<file path="config.mk">
export PLATFORM = asap7
export DESIGN_NAME = cnn_sequencer
export DESIGN_NICKNAME = d
export VERILOG_FILES = /design/src/rtl/cnn_sequencer.sv
export SDC_FILE = /design/constraint.sdc
export NUM_CORES = 1
export LEC_CHECK = 0
export BUFFER_PORTS_ARGS = -buffer_cell BUFx2_ASAP7_75t_R
export CAP_MARGIN = 20
export CORE_ASPECT_RATIO = 0.8
export CORE_MARGIN = 2.5
export CORE_UTILIZATION = 30
export CORNER = TC
export CTS_CLUSTER_DIAMETER = 20
export DETAILED_ROUTE_END_ITERATION = 6
export GPL_TIMING_DRIVEN = 1
export HOLD_SLACK_MARGIN = 8.0
export SETUP_SLACK_MARGIN = 40.0
export SYNTH_ARGS = -nofsm -noshare
export SYNTH_HDL_FRONTEND = slang
export SYNTH_SLANG_ARGS = --single-unit
</file>
<file path="constraint.sdc">
# times in ps, capacitances in fF
create_clock -name clk -period 480 [get_ports clk]
set_input_delay 24 -clock clk [delete_from_list [all_inputs] [get_ports clk]]
set_output_delay 24 -clock clk [all_outputs]
set_load 0.5 [all_outputs]
</file>
<file path="src/rtl/cnn_sequencer.sv">
// Sequences one CNN job: weight load into FeatureMem, engine clear, NPIX enabled cycles, done pulse.
// All outputs registered; a write strobe follows its weight-set transfer by one cycle.
module cnn_sequencer #(
    parameter int IMAGE_WIDTH  = 28,
    parameter int IMAGE_HEIGHT = 28,
    parameter int NUM_FEATURES = 10,
    parameter int KERNEL_SIZE  = 3,
    parameter int STRIDE       = 1,
    localparam int WD     = 2 * KERNEL_SIZE * KERNEL_SIZE,
    localparam int OUT_W  = (IMAGE_WIDTH - KERNEL_SIZE) / STRIDE + 1,
    localparam int OUT_H  = (IMAGE_HEIGHT - KERNEL_SIZE) / STRIDE + 1,
    localparam int NPIX   = OUT_W * OUT_H,
    localparam int ADDR_W = $clog2(NUM_FEATURES) + 1,
    localparam int PIX_W  = $clog2(NPIX + 1)
) (
    input  logic              clk,
    input  logic              rst_cnn,
    input  logic              start,
    input  logic              abort,
    input  logic              wt_valid,
    input  logic [WD-1:0]     wt_data,
    output logic              wt_ready,
    output logic [ADDR_W-1:0] feature_writeAddr,
    output logic              feature_WrEn,
    output logic [WD-1:0]     weights_out,
    output logic              conv_clear_n,
    output logic              convolution_enable,
    output logic [PIX_W-1:0]  pix_count,
    output logic              busy,
    output logic              done
);

    typedef enum logic [2:0] {S_IDLE, S_LOAD, S_CLEAR, S_CONV, S_DONE} state_t;

    state_t              r_state, w_state;
    logic [ADDR_W-1:0]   r_idx, w_idx;
    logic                r_wt_ready, w_wt_ready;
    logic [ADDR_W-1:0]   r_addr, w_addr;
    logic                r_wren_n, w_wren_n;
    logic [WD-1:0]       r_wts, w_wts;
    logic                r_clr_n, w_clr_n;
    logic                r_en_n, w_en_n;
    logic [PIX_W-1:0]    r_pix, w_pix;
    logic                r_busy, w_busy;
    logic                r_done, w_done;
    logic                w_xfer;

    assign w_xfer = (r_state == S_LOAD) && r_wt_ready && wt_valid;

    // Outputs are computed for the coming cycle, so every strobe comes straight from a flop.
    always_comb begin
        w_state    = r_state;
        w_idx      = r_idx;
        w_wt_ready = 1'b0;
        w_addr     = r_addr;
        w_wren_n   = 1'b1;
        w_wts      = r_wts;
        w_clr_n    = 1'b1;
        w_en_n     = 1'b1;
        w_pix      = r_pix;
        w_done     = 1'b0;
        if (abort) begin
            w_state = S_IDLE;
        end else begin
            case (r_state)
                S_IDLE: begin
                    if (start) begin
                        w_state    = S_LOAD;
                        w_idx      = '0;
                        w_pix      = '0;
                        w_wt_ready = 1'b1;
                    end
                end
                S_LOAD: begin
                    w_wt_ready = 1'b1;
                    if (w_xfer) begin
                        w_wren_n = 1'b0;
                        w_addr   = r_idx;
                        w_wts    = wt_data;
                        w_idx    = r_idx + ADDR_W'(1);
                        if (r_idx == ADDR_W'(NUM_FEATURES - 1)) begin
                            w_wt_ready = 1'b0;
                            w_state    = S_CLEAR;
                        end
                    end
                end
                S_CLEAR: begin
                    w_clr_n = 1'b0;
                    w_state = S_CONV;
                end
                S_CONV: begin
                    if (r_pix <= PIX_W'(NPIX - 1)) begin
                        w_en_n = 1'b0;
                        w_pix  = r_pix + PIX_W'(1);
                    end else begin
                        w_done  = 1'b1;
                        w_state = S_DONE;
                    end
                end
                S_DONE: begin
                    w_state = S_IDLE;
                end
                default: w_state = S_IDLE;
            endcase
        end
        w_busy = (w_state != S_IDLE);
    end

    always_ff @(posedge clk or negedge rst_cnn) begin
        if (!rst_cnn) begin
            r_state    <= S_IDLE;
            r_idx      <= '0;
            r_wt_ready <= 1'b0;
            r_addr     <= '0;
            r_wren_n   <= 1'b1;
            r_wts      <= '0;
            r_clr_n    <= 1'b1;
            r_en_n     <= 1'b1;
            r_pix      <= '0;
            r_busy     <= 1'b0;
            r_done     <= 1'b0;
        end else begin
            r_state    <= w_state;
            r_idx      <= w_idx;
            r_wt_ready <= w_wt_ready;
            r_addr     <= w_addr;
            r_wren_n   <= w_wren_n;
            r_wts      <= w_wts;
            r_clr_n    <= w_clr_n;
            r_en_n     <= w_en_n;
            r_pix      <= w_pix;
            r_busy     <= w_busy;
            r_done     <= w_done;
        end
    end

    assign wt_ready           = r_wt_ready;
    assign feature_writeAddr  = r_addr;
    assign feature_WrEn       = r_wren_n;
    assign weights_out        = r_wts;
    assign conv_clear_n       = r_clr_n;
    assign convolution_enable = r_en_n;
    assign pix_count          = r_pix;
    assign busy               = r_busy;
    assign done               = r_done;

endmodule

</file>
Word level (Yosys, flattened, before mapping)
Cells that the tools add are included.
{"block": "classes", "muxes": 27, "n_bitwise": 1, "n_lt_le_gt_ge": 1, "n_addsub": 2, "reduce_logical": 9, "eq_ne": 7}
{"operator": "2-to-1 mux 10 bit", "count": 2}
{"operator": "case mux 10 bit (2 select lines)", "count": 1}
{"operator": "2-to-1 mux 3 bit", "count": 5}
{"operator": "2-to-1 mux 1 bit", "count": 14}
{"operator": "case mux 3 bit (4 select lines)", "count": 1}
{"operator": "adder 10 x 1 -> 10 bit, second input constant", "count": 1}
{"operator": "<= comparator 10 bit, second input constant", "count": 1}
{"operator": "2-to-1 mux 5 bit", "count": 2}
{"operator": "case mux 5 bit (2 select lines)", "count": 1}
{"operator": "AND reduction 4 bit", "count": 2}
{"operator": "== test 3 x 2 -> 1 bit, second input constant", "count": 2}
{"operator": "!= test 2 bit, second input constant", "count": 3}
{"operator": "adder 5 x 1 -> 5 bit, second input constant", "count": 1}
{"operator": "== test 5 x 4 -> 1 bit, second input constant", "count": 1}
{"operator": "nonzero test 2 bit", "count": 2}
{"operator": "== test 3 x 1 -> 1 bit, second input constant", "count": 1}
{"operator": "zero test 3 bit", "count": 1}
{"operator": "AND reduction 3 bit", "count": 1}
{"operator": "nonzero test 3 bit", "count": 1}
{"operator": "logical AND 1 bit", "count": 2}
{"operator": "case mux 1 bit (2 select lines)", "count": 1}
{"operator": "inverter 1 bit", "count": 1}
{"block": "word_totals", "in_bits": 23, "out_inout_bits": 39, "reg_bits": 47, "word_cells": 58}

Depth between registers and ports, before layout
Gate-level depths: netlist of run 1.
{"block": "depth", "ltp_word": 7, "ltp_mapped": 7, "mapped_depth_nobuf": 6}

Least setup slack after synthesis of run 1
No wires, ideal clock.
{"block": "synth_path", "path_kind": "register to register", "start": "register r_pix[0] (netlist: pix_count[0])", "end": "register r_pix[9] (netlist: pix_count[9])", "setup_time_ps": 8.7, "synth_period_minus_slack_ps": 263.1, "path_buffers": 0, "required_ps": 471.3, "setup_slack_ps": 216.9, "t_arrival_ps": 254.5, "stages_incl_launch_ff": 6, "cell_sequence": "DFFASRHQNx1 -> OR5x1 -> OR4x1 -> OR2x2 -> AO21x1 -> AO32x1"}
{"block": "synth_via", "elab_chain_len": 3, "elab_cells_between_ends": 6, "cone_classes": "add/sub: 1; order compare: 1; eq/ne: 1; mux: 2; reduce/logical: 1"}
{"element": "start: declaration", "line_no": "43", "text": "logic [PIX_W-1:0] r_pix, w_pix;"}
{"element": "start signal: assignment", "line_no": "131", "text": "r_pix <= w_pix;"}
{"element": "adder 10 x 1 -> 10 bit or <= comparator 10 bit (tied branches)", "line_no": "94, 92"}
{"element": "2-to-1 mux 10 bit or != test 2 bit (tied branches)"}
{"element": "case mux 10 bit (2 select lines) or AND reduction 4 bit (tied branches)"}
Several ways; a longest one is shown, not always the timed one. The select of a mux whose other input is x is not followed.
A chain may end at the register's enable or synchronous reset.

Final worst setup path of run 1
{"block": "layout_path", "start": "register r_state[0]", "end": "register r_pix[9] (netlist: pix_count[9])"}
{"block": "layout_via", "elab_chain_len": 3, "elab_cells_between_ends": 7, "cone_classes": "eq/ne: 3; mux: 1; reduce/logical: 3"}
{"element": "start: declaration", "line_no": "35", "text": "state_t r_state, w_state;"}
{"element": "start signal: assignment", "line_no": "123", "text": "r_state <= w_state;"}
{"element": "== test 3 x 2 -> 1 bit or zero test 3 bit (tied branches)", "line_no": "65", "text": "case (r_state)"}
{"element": "!= test 2 bit (no line) or nonzero test 2 bit (tied branches)"}
{"element": "AND reduction 4 bit (no line)"}
Several ways; a longest one is shown, not always the timed one.

==> flow_metrics.env, run 1 <==
export IMPL_required_ps=521
export IMPL_hold_buffers=20
export IMPL_io_pins=62
export IMPL_combPwrFrac=0.257
export IMPL_grt_use_total=0.0379
export IMPL_cts_setup_buffers=0
export IMPL_drt_iter0_markers=83
export IMPL_critPathMaxStageDelay_ps=98
export IMPL_die_w_um=16.6
export IMPL_fin_worst_skew_ps=3.62
export IMPL_setup_worst_path_class="flop to flop"
export IMPL_grt_pass1_vias=2197
export IMPL_status="finished clean"
export IMPL_die_area_um2=237
export IMPL_cts_made_buffers=5
export IMPL_dr_pass1_iters=3
export IMPL_core_um2=103
export IMPL_port_buffers=61
export IMPL_r2r_cells=5
export IMPL_area_delta_synth_final_pct=31.2
export IMPL_clockPowerShare=0.282
export IMPL_fmax_mhz=3330
export IMPL_path_cells="NOR2x1 > AND2x2 > AO221x1 > AO21x1 > AO32x1"
export IMPL_wl_per_cell_um=1.76
export IMPL_power_frac_seq=0.461
export IMPL_cts_sinks=46
export IMPL_htree_levels=2
export IMPL_seq_area_frac_synth=0.539
export IMPL_clk_latency_ps=58
export IMPL_num_antenna_cells=0
export IMPL_switching_share=0.313
export IMPL_netlist_area_um2=32.4
export IMPL_timing_critical_path_from="r_state[0]$_DFF_PN0_"
export IMPL_instances_no_fill=423
export IMPL_worstSetupStartpointType="flop"
export IMPL_cts_tree="done"
export IMPL_setup_viol=0
export IMPL_wirelength_um=745
export IMPL_dp_hpwl_um=545
export IMPL_fin_setup_tns_ps=0
export IMPL_worst_slew_pin_slew_ps=213
export IMPL_reg2reg_from="r_state[0]$_DFF_PN0_"
export IMPL_min_path_type="primary input to async pin"
export IMPL_cp_top_family="compound AO/OA/AOI/OAI gates"
export IMPL_fin_crit_sh=0.626
export IMPL_final_max_slew_viol_count=0
export IMPL_vias_per_cell=5.80
export IMPL_cpMaxStageDelayCell="DFFASRHQNx1"
export IMPL_slew_headroom=0.333
export IMPL_dpl_cell_count=395
export IMPL_worstSetupPathDepth=5
export IMPL_num_rows=33
export IMPL_syn_inst=231
export IMPL_postLayoutCoreUtil=0.412
export IMPL_r2r_setup_slack_ps=179
export IMPL_grt_max_degree=47
export IMPL_cts_root_buf="BUFx4"
export IMPL_crit_path_end="pix_count[9]$_DFFE_PN0P_"
export IMPL_fin_ws_ps=179
export IMPL_crit_fanout=11
export IMPL_arrival_ps=342
export IMPL_power_density_nw_per_um2=5860
export IMPL_gp_congestion=0.526
export IMPL_yosys_warnings=1
export IMPL_p_sw_uw=77.8
export IMPL_leakagePower_uw=0.0301
export IMPL_p_int_uw=171
export IMPL_fillCellCount=523
export IMPL_cp_num_buf_inv=0
export IMPL_die_y_um=14.3
export IMPL_reg2reg_to="pix_count[9]$_DFFE_PN0P_"
export IMPL_drtAntennaViolNets=0
export IMPL_crit_path_end_kind="flop"
export IMPL_post_cts_resized=0
export IMPL_layout_drive_gt1_share=0.375
export IMPL_hold_viol_final=0
export IMPL_ys_ff_latch=46
export IMPL_finalCriticalPeriod_ps=301
export IMPL_syn_avg_cell_area_um2=0.140
export IMPL_grt_first_pass_wirelength_um=1170
export IMPL_clockBufferDepth=2
export IMPL_num_vias=2452
export IMPL_ys_types=26
export IMPL_max_vdd_ir_drop_mv=1.44
export IMPL_gr_total_overflow=0
export IMPL_clkTransAtPathRegs_ps=28
export IMPL_grt_setup_unrepaired="false"
export IMPL_layout_nets=379
export IMPL_dp_slack_ps=183
export IMPL_drc=0
export IMPL_maxCapViolCount=0
export IMPL_start_util=0.314
[synthesized netlist by cell type]
library cell,count,area [µm²]
AO221x1,5,0.729
INVx1,53,2.32
AND3x1,6,0.525
AND4x1,2,0.204
AO21x1,28,2.45
AND5x1,2,0.233
OR4x1,2,0.204
AOI21x1,2,0.233
OA21x2,11,1.12
AND2x2,24,2.10
TIEHIx1,1,0.0437
OR5x1,1,0.117
NOR3x1,1,0.160
AO32x1,1,0.117
OAI22x1,1,0.146
OR3x1,10,0.875
AO211x2,1,0.233
BUFx2,6,0.437
DFFASRHQNx1,46,17.4
NOR2x1,2,0.175
OA211x2,3,0.350
NAND2x1,8,0.700
OR2x2,3,0.262
BUFx3,3,0.262
OAI21x1,7,0.816
INVx2,2,0.117
[per-stage QoR]
stage	hold WS (ps)	power, µW	area (µm²)
2_1_floorplan	-2.67	151	34.3
6_report	13.6	249	42.5
3_5_place_dp	60.0	180	40.1
4_1_cts	12.8	252	42.5
3_3_place_gp	58.4	180	40.1
5_1_grt	12.4	261	42.5
[area by class of cell]
cell class	instances	area, µm²	area share
multi-input combinational	120	11.8	0.277
clock buffer	6	0.714	0.0168
tap	66	1.92	0.0453
clock inverter	2	0.190	0.00446
sequential	46	17.4	0.411
timing repair buffer	82	5.99	0.141
inverter	55	2.43	0.0573
tie	46	2.01	0.0474
[sequential cells by signal, summed over array words and instances, names as in the netlist]
| register | count |
|---|---|
| r_state | 2 |
| pix_count | 10 |
| feature_writeAddr | 5 |
| conv_clear_n | 1 |
| r_idx | 5 |
| convolution_enable | 1 |
| feature_WrEn | 1 |
| done | 1 |
| busy | 1 |
| weights_out | 18 |
| wt_ready | 1 |
[per-layer routing]
layer / wire [µm] / track usage
M7: 0 / 0
M6: 0 / 0
M5: 28 / 0.0111
M4: 99 / 0.0245
M3: 296 / 0.0595
M2: 321 / 0.0926
[power by group through the flow]
stage	Clock, µW	Combinational [µW]	Sequential [µW]
finish	70.2	64.1	115
global route	75.5	69.5	116
CTS	72.0	65.6	115
detailed placement	0	62.4	118
global placement	0	62.4	117
floorplan	0	35.3	116
[cells by family (layout without fill, tap and decap cells)]
group	count (synthesis)	after routing	synth area share
AO/OA/AOI/OAI	59	59	0.191
buffers and inverters	64	145	0.0968
flip-flops	46	46	0.539
other	1	46	0.00135
AND/OR/NAND/NOR	61	61	0.172
[cells in the final DEF (no fill, tap or decap), drive strengths merged]
cell type   n
AO211       1
OA21       11
OR2         3
AO221       5
AND5        2
AND3        6
BUF        88
NOR3        1
AND2       24
OR3        10
OR5         1
OR4         2
NAND2       8
OA211       3
INV        57
OAI21       7
NOR2        2
AOI21       2
AO21       28
OAI22       1
DFFASRHQN  46
AND4        2
TIEHI      46
AO32        1
[how the worst min path moves through the flow]
stage | end | slack [ps] | depth (start not counted)
global placement | feature_writeAddr[0]$_DFFE_PN0P_ | 58 | 1
global route | weights_out[17]$_DFFE_PN0P_ | 12 | 4
floorplan | conv_clear_n$_DFF_PN1_ | -3 | 0
finish | weights_out[16]$_DFFE_PN0P_ | 14 | 2
detailed placement | feature_writeAddr[0]$_DFFE_PN0P_ | 60 | 1
CTS | weights_out[2]$_DFFE_PN0P_ | 13 | 4
No activity file was read; power rests on OpenSTA's default activity.
==> run 2, diff against run 1 <==
Settings changed: ABC_AREA set to 1.
Clock period 480 ps to 270 ps, I/O delays scaled along.
==> run 2 against run 1 <==
Final cell count grew 24%. Worst setup slack lost 160 ps. Non-clock buffer count grew 67. Combinational power grew 110%. Clock power grew 77%. Die area grew 6.9%. Clock skew is essentially flat. Largest power group unchanged.
==> flow_metrics.env, run 2 <==
export IMPL_status="finished clean"
export IMPL_fin_crit_sh=0.936
export IMPL_gp_congestion=0.524
export IMPL_fin_ws_ps=17.4
export IMPL_drtAntennaViolNets=0
export IMPL_synth_most_common_cell="INVx1"
export IMPL_maxCapViolCount=0
export IMPL_crit_fanout=4
export IMPL_drt_iter0_markers=87
export IMPL_worst_slew_pin_slew_ps=117
export IMPL_vias_per_cell=5.62
export IMPL_grt_first_pass_wirelength_um=1440
export IMPL_setup_worst_path_class="flop to flop"
export IMPL_die_w_um=17.2
export IMPL_htree_levels=2
export IMPL_cpMostUsedCell="OAI21x1"
export IMPL_required_ps=312
export IMPL_instances_no_fill=524
export IMPL_largest_reg_flops=18
export IMPL_ys_top_cells_by_area="DFFASRHQNx1 49%, AO21x1 7.4%, INVx1 7.0%"
export IMPL_ys_ff_latch=46
export IMPL_yosys_warnings=1
export IMPL_num_antenna_cells=0
export IMPL_leakagePower_uw=0.0476
export IMPL_dr_pass1_iters=4
export IMPL_dp_slack_ps=3.08
export IMPL_clkTransAtPathRegs_ps=28
export IMPL_setup_viol=0
export IMPL_drc=0
export IMPL_post_synth_top_area_fraction=0.489
export IMPL_wl_per_cell_um=1.80
export IMPL_cts_sinks=46
export IMPL_layout_nets=476
export IMPL_clk_latency_ps=58
export IMPL_gr_total_overflow=0
export IMPL_io_pins=62
export IMPL_grt_use_total=0.0446
export IMPL_die_area_um2=254
export IMPL_syn_avg_cell_area_um2=0.136
export IMPL_layout_drive_gt1_share=0.436
export IMPL_final_common_cell="BUFx2"
export IMPL_clockBufferDepth=2
export IMPL_dp_hpwl_um=638
export IMPL_fmax_mhz=3960
export IMPL_port_buffers=61
export IMPL_min_path_type="primary input to async pin"
export IMPL_final_max_slew_viol_count=0
export IMPL_fin_worst_skew_ps=3.57
export IMPL_grt_setup_unrepaired="true"
export IMPL_area_delta_synth_final_pct=51.1
export IMPL_num_vias=2943
export IMPL_grt_pass1_vias=2681
export IMPL_cpMaxStageDelayCell="DFFASRHQNx1"
export IMPL_dpl_cell_count=447
export IMPL_power_total_uw=440
export IMPL_slew_headroom=0.635
export IMPL_num_rows=35
export IMPL_crit_path_end_kind="flop"
export IMPL_netlist_area_um2=35.7
export IMPL_synthFlopType="DFFASRHQNx1"
export IMPL_fin_setup_tns_ps=0
export IMPL_grt_max_degree=25
export IMPL_postLayoutCoreUtil=0.470
export IMPL_start_util=0.311
export IMPL_synth_top_cell_by_area="DFFASRHQNx1"
export IMPL_cts_root_buf="BUFx4"
export IMPL_cts_made_buffers=5
export IMPL_cts_tree="done"
export IMPL_async_reset_ff_frac=1.00
export IMPL_path_cells="BUFx6f > NAND3x2 > OAI21x1 > NOR2x2 > OAI21x1 > BUFx3 > NOR2x1 > AO21x1"
export IMPL_final_cell_mix="104 x BUFx2, 51 x INVx1, 46 x DFFASRHQNx1, 46 x TIEHIx1, 30 x AO21x1"
export IMPL_seq_area_frac_synth=0.489
export IMPL_wirelength_um=944
export IMPL_core_um2=115
export IMPL_power_density_nw_per_um2=8170
export IMPL_worstSetupStartpointType="flop"
export IMPL_hold_viol_final=0
export IMPL_critPathMaxStageDelay_ps=72
export IMPL_die_y_um=14.8
export IMPL_arrival_ps=295
export IMPL_yosys_top_cells_count="57 x INVx1, 46 x DFFASRHQNx1, 30 x AO21x1"
export IMPL_r2r_setup_slack_ps=17
export IMPL_syn_inst=262
export IMPL_finalCriticalPeriod_ps=253
export IMPL_max_vdd_ir_drop_mv=2.44
export IMPL_ys_types=25
[run 2: cell types whose count changed in the layout (fill, tap and decap cells not counted), moves of 9 or more]
cell    before  now
BUFx6f       0   14
BUFx2       81  104
AND2x2      24    5
NOR2x1       2   18
BUFx3        1   26
AND3x1       6   26
OR3x1       10    0
NOR2x2       0    9
[run 2: path summary, 6_finish.rpt]
path | from | end | depth (start not counted)
setup / recovery | r_state[0]$_DFF_PN0_ | pix_count[4]$_DFFE_PN0P_ | 8
hold / removal | rst_cnn | convolution_enable$_DFF_PN1_ | 5
hold reg to reg | feature_writeAddr[0]$_DFFE_PN0P_ | feature_writeAddr[0]$_DFFE_PN0P_ | 1
setup reg to reg | r_state[0]$_DFF_PN0_ | pix_count[4]$_DFFE_PN0P_ | 8
min in group clk | abort | busy$_DFF_PN0_ | 5
max in group asynchronous | rst_cnn | conv_clear_n$_DFF_PN1_ | 5
[run 2: logic make-up after synthesis]
group / after synthesis / share of synthesized area
AOI/OAI and AO/OA: 57 / 0.164
xor gates and xnor gates: 3 / 0.0135
buffers and inverters: 72 / 0.105
DFF: 46 / 0.489
other: 1 / 0.00123
and+or+nand+nor: 83 / 0.228
[run 2: timing repair]
item	in CTS	in global routing
setup endpoints to repair	39	45
setup buffers	13	7
pin swaps	30	27
hold buffers	43	0
gates resized for setup	35	18
cloned	6	0
endpoints found under the hold margin	46	0
[run 2: per-layer routing]
metal | up-vias | GRT usage | routed length, µm
M1 | 1144 | - | -
M2 | 1613 | 0.107 | 422
M3 | 163 | 0.0776 | 392
M4 | 23 | 0.0230 | 101
M5 | 0 | 0.0101 | 28
M6 | 0 | 0 | 0
M7 | - | 0 | 0
[run 2: cell type report]
type	instances	area, µm²
Clock inverter	2	0.190
Timing Repair Buffer	149	13.2
Multi-Input combinational cell	143	15.3
Tap cell	70	2.04
Inverter	62	3.02
Tie cell	46	2.01
Clock buffer	6	0.714
Sequential cell	46	17.4
Fill cell	593	60.9
[run 2: stage by stage]
stage               hold WS (ps)  instance area [µm²]
floorplan                  -13.2                 37.7
global placement            37.9                 45.1
finish                      13.8                 53.9
detailed placement          37.8                 45.1
CTS                         13.3                 52.5
global route                14.5                 53.9
[run 2: power breakdown]
group | switching (µW) | internal (µW) | leakage [µW]
registers | 8.47 | 175 | 0.00719
logic | 63.0 | 69.7 | 0.0393
clock network | 70.8 | 53.4 | 0.00113
total | 142 | 298 | 0.0476
[run 2: critical path, delay by kind of cell, from the launching register on]
kind,cells,cell delay (ps)
buf+inv,2,59
compound gates,3,60
simple gates,3,43
flops,1,72
==> run 3, diff against run 2 <==
==> constraint.sdc (replaced) <==
# times in ps, capacitances in fF
create_clock -name clk -period 270 [get_ports clk]
set_input_delay 54 -clock clk [delete_from_list [all_inputs] [get_ports clk]]
set_output_delay 54 -clock clk [all_outputs]
set_load 0.5 [all_outputs]
==> run 3 against run 2 <==
Global-route usage decreased by 0.51 points. Sequential power about the same. Clock power about the same. Count of clock-buffer cells in the layout increased by 1. Worst setup slack improved by 2.1 ps.
==> flow_metrics.env, run 3 (synthesis results as in run 2) <==
export IMPL_final_common_cell="BUFx2"
export IMPL_final_cell_mix="53 x BUFx2, 46 x INVx1, 46 x DFFASRHQNx1, 46 x TIEHIx1, 46 x BUFx3"
export IMPL_reg2reg_to="weights_out[14]$_DFFE_PN0P_"
export IMPL_grt_setup_unrepaired="true"
export IMPL_status="finished clean"
export IMPL_drc=0
export IMPL_wirelength_um=844
export IMPL_largest_reg_flops=18
export IMPL_cts_sinks=46
export IMPL_power_density_nw_per_um2=8240
export IMPL_cp_top_family="flip-flops"
export IMPL_critPathMaxStageDelay_ps=83
export IMPL_layout_drive_gt1_share=0.394
export IMPL_grt_max_degree=26
export IMPL_crit_fanout=17
export IMPL_finalCriticalPeriod_ps=251
export IMPL_crit_path_end_kind="flop"
export IMPL_cp_num_buf_inv=3
export IMPL_die_y_um=14.8
export IMPL_dr_pass1_iters=4
export IMPL_timing_critical_path_from="done$_DFF_PN0_"
export IMPL_die_w_um=17.2
export IMPL_port_buffers=61
export IMPL_path_cells="NAND2x1 > NOR2x1 > BUFx3 > BUFx6f > BUFx12f > AND3x1 > AO21x1"
export IMPL_io_pins=62
export IMPL_grt_use_total=0.0395
export IMPL_die_area_um2=254
export IMPL_wl_per_cell_um=1.73
export IMPL_leakagePower_uw=0.0460
export IMPL_num_vias=2716
export IMPL_grt_first_pass_wirelength_um=1280
export IMPL_layout_nets=441
export IMPL_r2r_cells=7
export IMPL_gp_congestion=0.523
export IMPL_gr_total_overflow=0
export IMPL_final_max_slew_viol_count=0
export IMPL_min_path_type="primary input to async pin"
export IMPL_arrival_ps=305
export IMPL_setup_worst_path_class="flop to flop"
export IMPL_htree_levels=2
export IMPL_worst_slew_pin_slew_ps=116
export IMPL_fin_crit_sh=0.928
export IMPL_r2r_setup_slack_ps=19
export IMPL_fillCellCount=602
export IMPL_required_ps=325
export IMPL_fin_worst_skew_ps=3.23
export IMPL_cts_root_buf="BUFx4"
export IMPL_hold_ws_ps=21.3
export IMPL_cts_tree="done"
export IMPL_clk_latency_ps=59
export IMPL_clkTransAtPathRegs_ps=27
export IMPL_grt_pass1_vias=2453
export IMPL_start_util=0.311
export IMPL_num_antenna_cells=0
export IMPL_postLayoutCoreUtil=0.443
export IMPL_max_vdd_ir_drop_mv=2.60
export IMPL_cts_made_buffers=5
export IMPL_cpMaxStageDelayCell="DFFASRHQNx1"
export IMPL_drtAntennaViolNets=0
export IMPL_num_rows=35
export IMPL_fmax_mhz=3990
export IMPL_dp_hpwl_um=630
export IMPL_reg2reg_from="done$_DFF_PN0_"
export IMPL_worstSetupStartpointType="flop"
export IMPL_setup_viol=0
export IMPL_slew_headroom=0.639
export IMPL_hold_viol_final=0
export IMPL_clockBufferDepth=2
export IMPL_vias_per_cell=5.55
export IMPL_drt_iter0_markers=26
export IMPL_maxCapViolCount=0
export IMPL_core_um2=115
export IMPL_area_delta_synth_final_pct=42.6
## run 3: cell count changes in the layout (fill, tap and decap cells not counted), moves of 2 or more
cell and delta:
BUFx2 -51, BUFx3 +20, INVx1 -5, INVx2 +4, BUFx12f -3, NAND2x1 +3
NAND2x2 -3, INVx3 +2, INVx4 -2
## run 3: area by class of cell
| cell class | instances | area, µm² | share of cell area |
|---|---|---|---|
| inverters | 62 | 3.08 | 0.0604 |
| flip-flops and latches | 46 | 17.4 | 0.342 |
| tie cells | 46 | 2.01 | 0.0395 |
| repair buffers | 114 | 10.4 | 0.204 |
| clock inverters | 1 | 0.102 | 0.00200 |
| well taps | 70 | 2.04 | 0.0401 |
| clock buffers | 7 | 0.787 | 0.0155 |
| multi-input cells | 143 | 15.1 | 0.296 |
## run 3: layer usage
layer,up-vias,track usage,wire [µm]
M5,0,0.0119,32
M1,1074,-,-
M6,0,0,0
M2,1485,0.0949,382
M3,129,0.0637,338
M4,28,0.0237,92
M7,-,0,0
## run 3: worst max-delay path by stage
stage / end / slack [ps] / cells past startpoint
2_1_floorplan: pix_count[7]$_DFFE_PN0P_ / -12 / 8
3_3_place_gp: pix_count[3]$_DFFE_PN0P_ / 5 / 8
3_5_place_dp: pix_count[3]$_DFFE_PN0P_ / 0.3 / 8
4_1_cts: pix_count[4]$_DFFE_PN0P_ / 20 / 8
5_1_grt: pix_count[3]$_DFFE_PN0P_ / 10 / 8
6_report: weights_out[14]$_DFFE_PN0P_ / 19 / 7
## run 3: timing repair
item                                    CTS  global route
hold buffers                              1             0
resized for setup                        33            18
endpoints found under the hold margin     1             0
setup buffers                            20            12
endpoints found under the setup margin   49            53
gates cloned                              0             2
pin swaps                                18            11
## run 3: power by group
group	switching, µW	total, µW	internal, µW
Combinational	56.6	112	55.8
Sequential	8.38	183	175
Clock	68.6	124	55.2
Total	134	420	286
## run 3: metrics by stage
| step | TNS [ps] | total power [µW] | instances | area (µm²) | setup WS [ps] |
|---|---|---|---|---|---|
| floorplan | -47.1 | 248 | 307 | 37.8 | -12.1 |
| global placement | 0 | 295 | 446 | 45.0 | 4.88 |
| detailed placement | 0 | 296 | 446 | 45.0 | 0.266 |
| CTS | 0 | 422 | 475 | 48.9 | 20.1 |
| global route | 0 | 438 | 489 | 50.9 | 9.86 |
| finish | 0 | 420 | 489 | 50.9 | 19.5 |
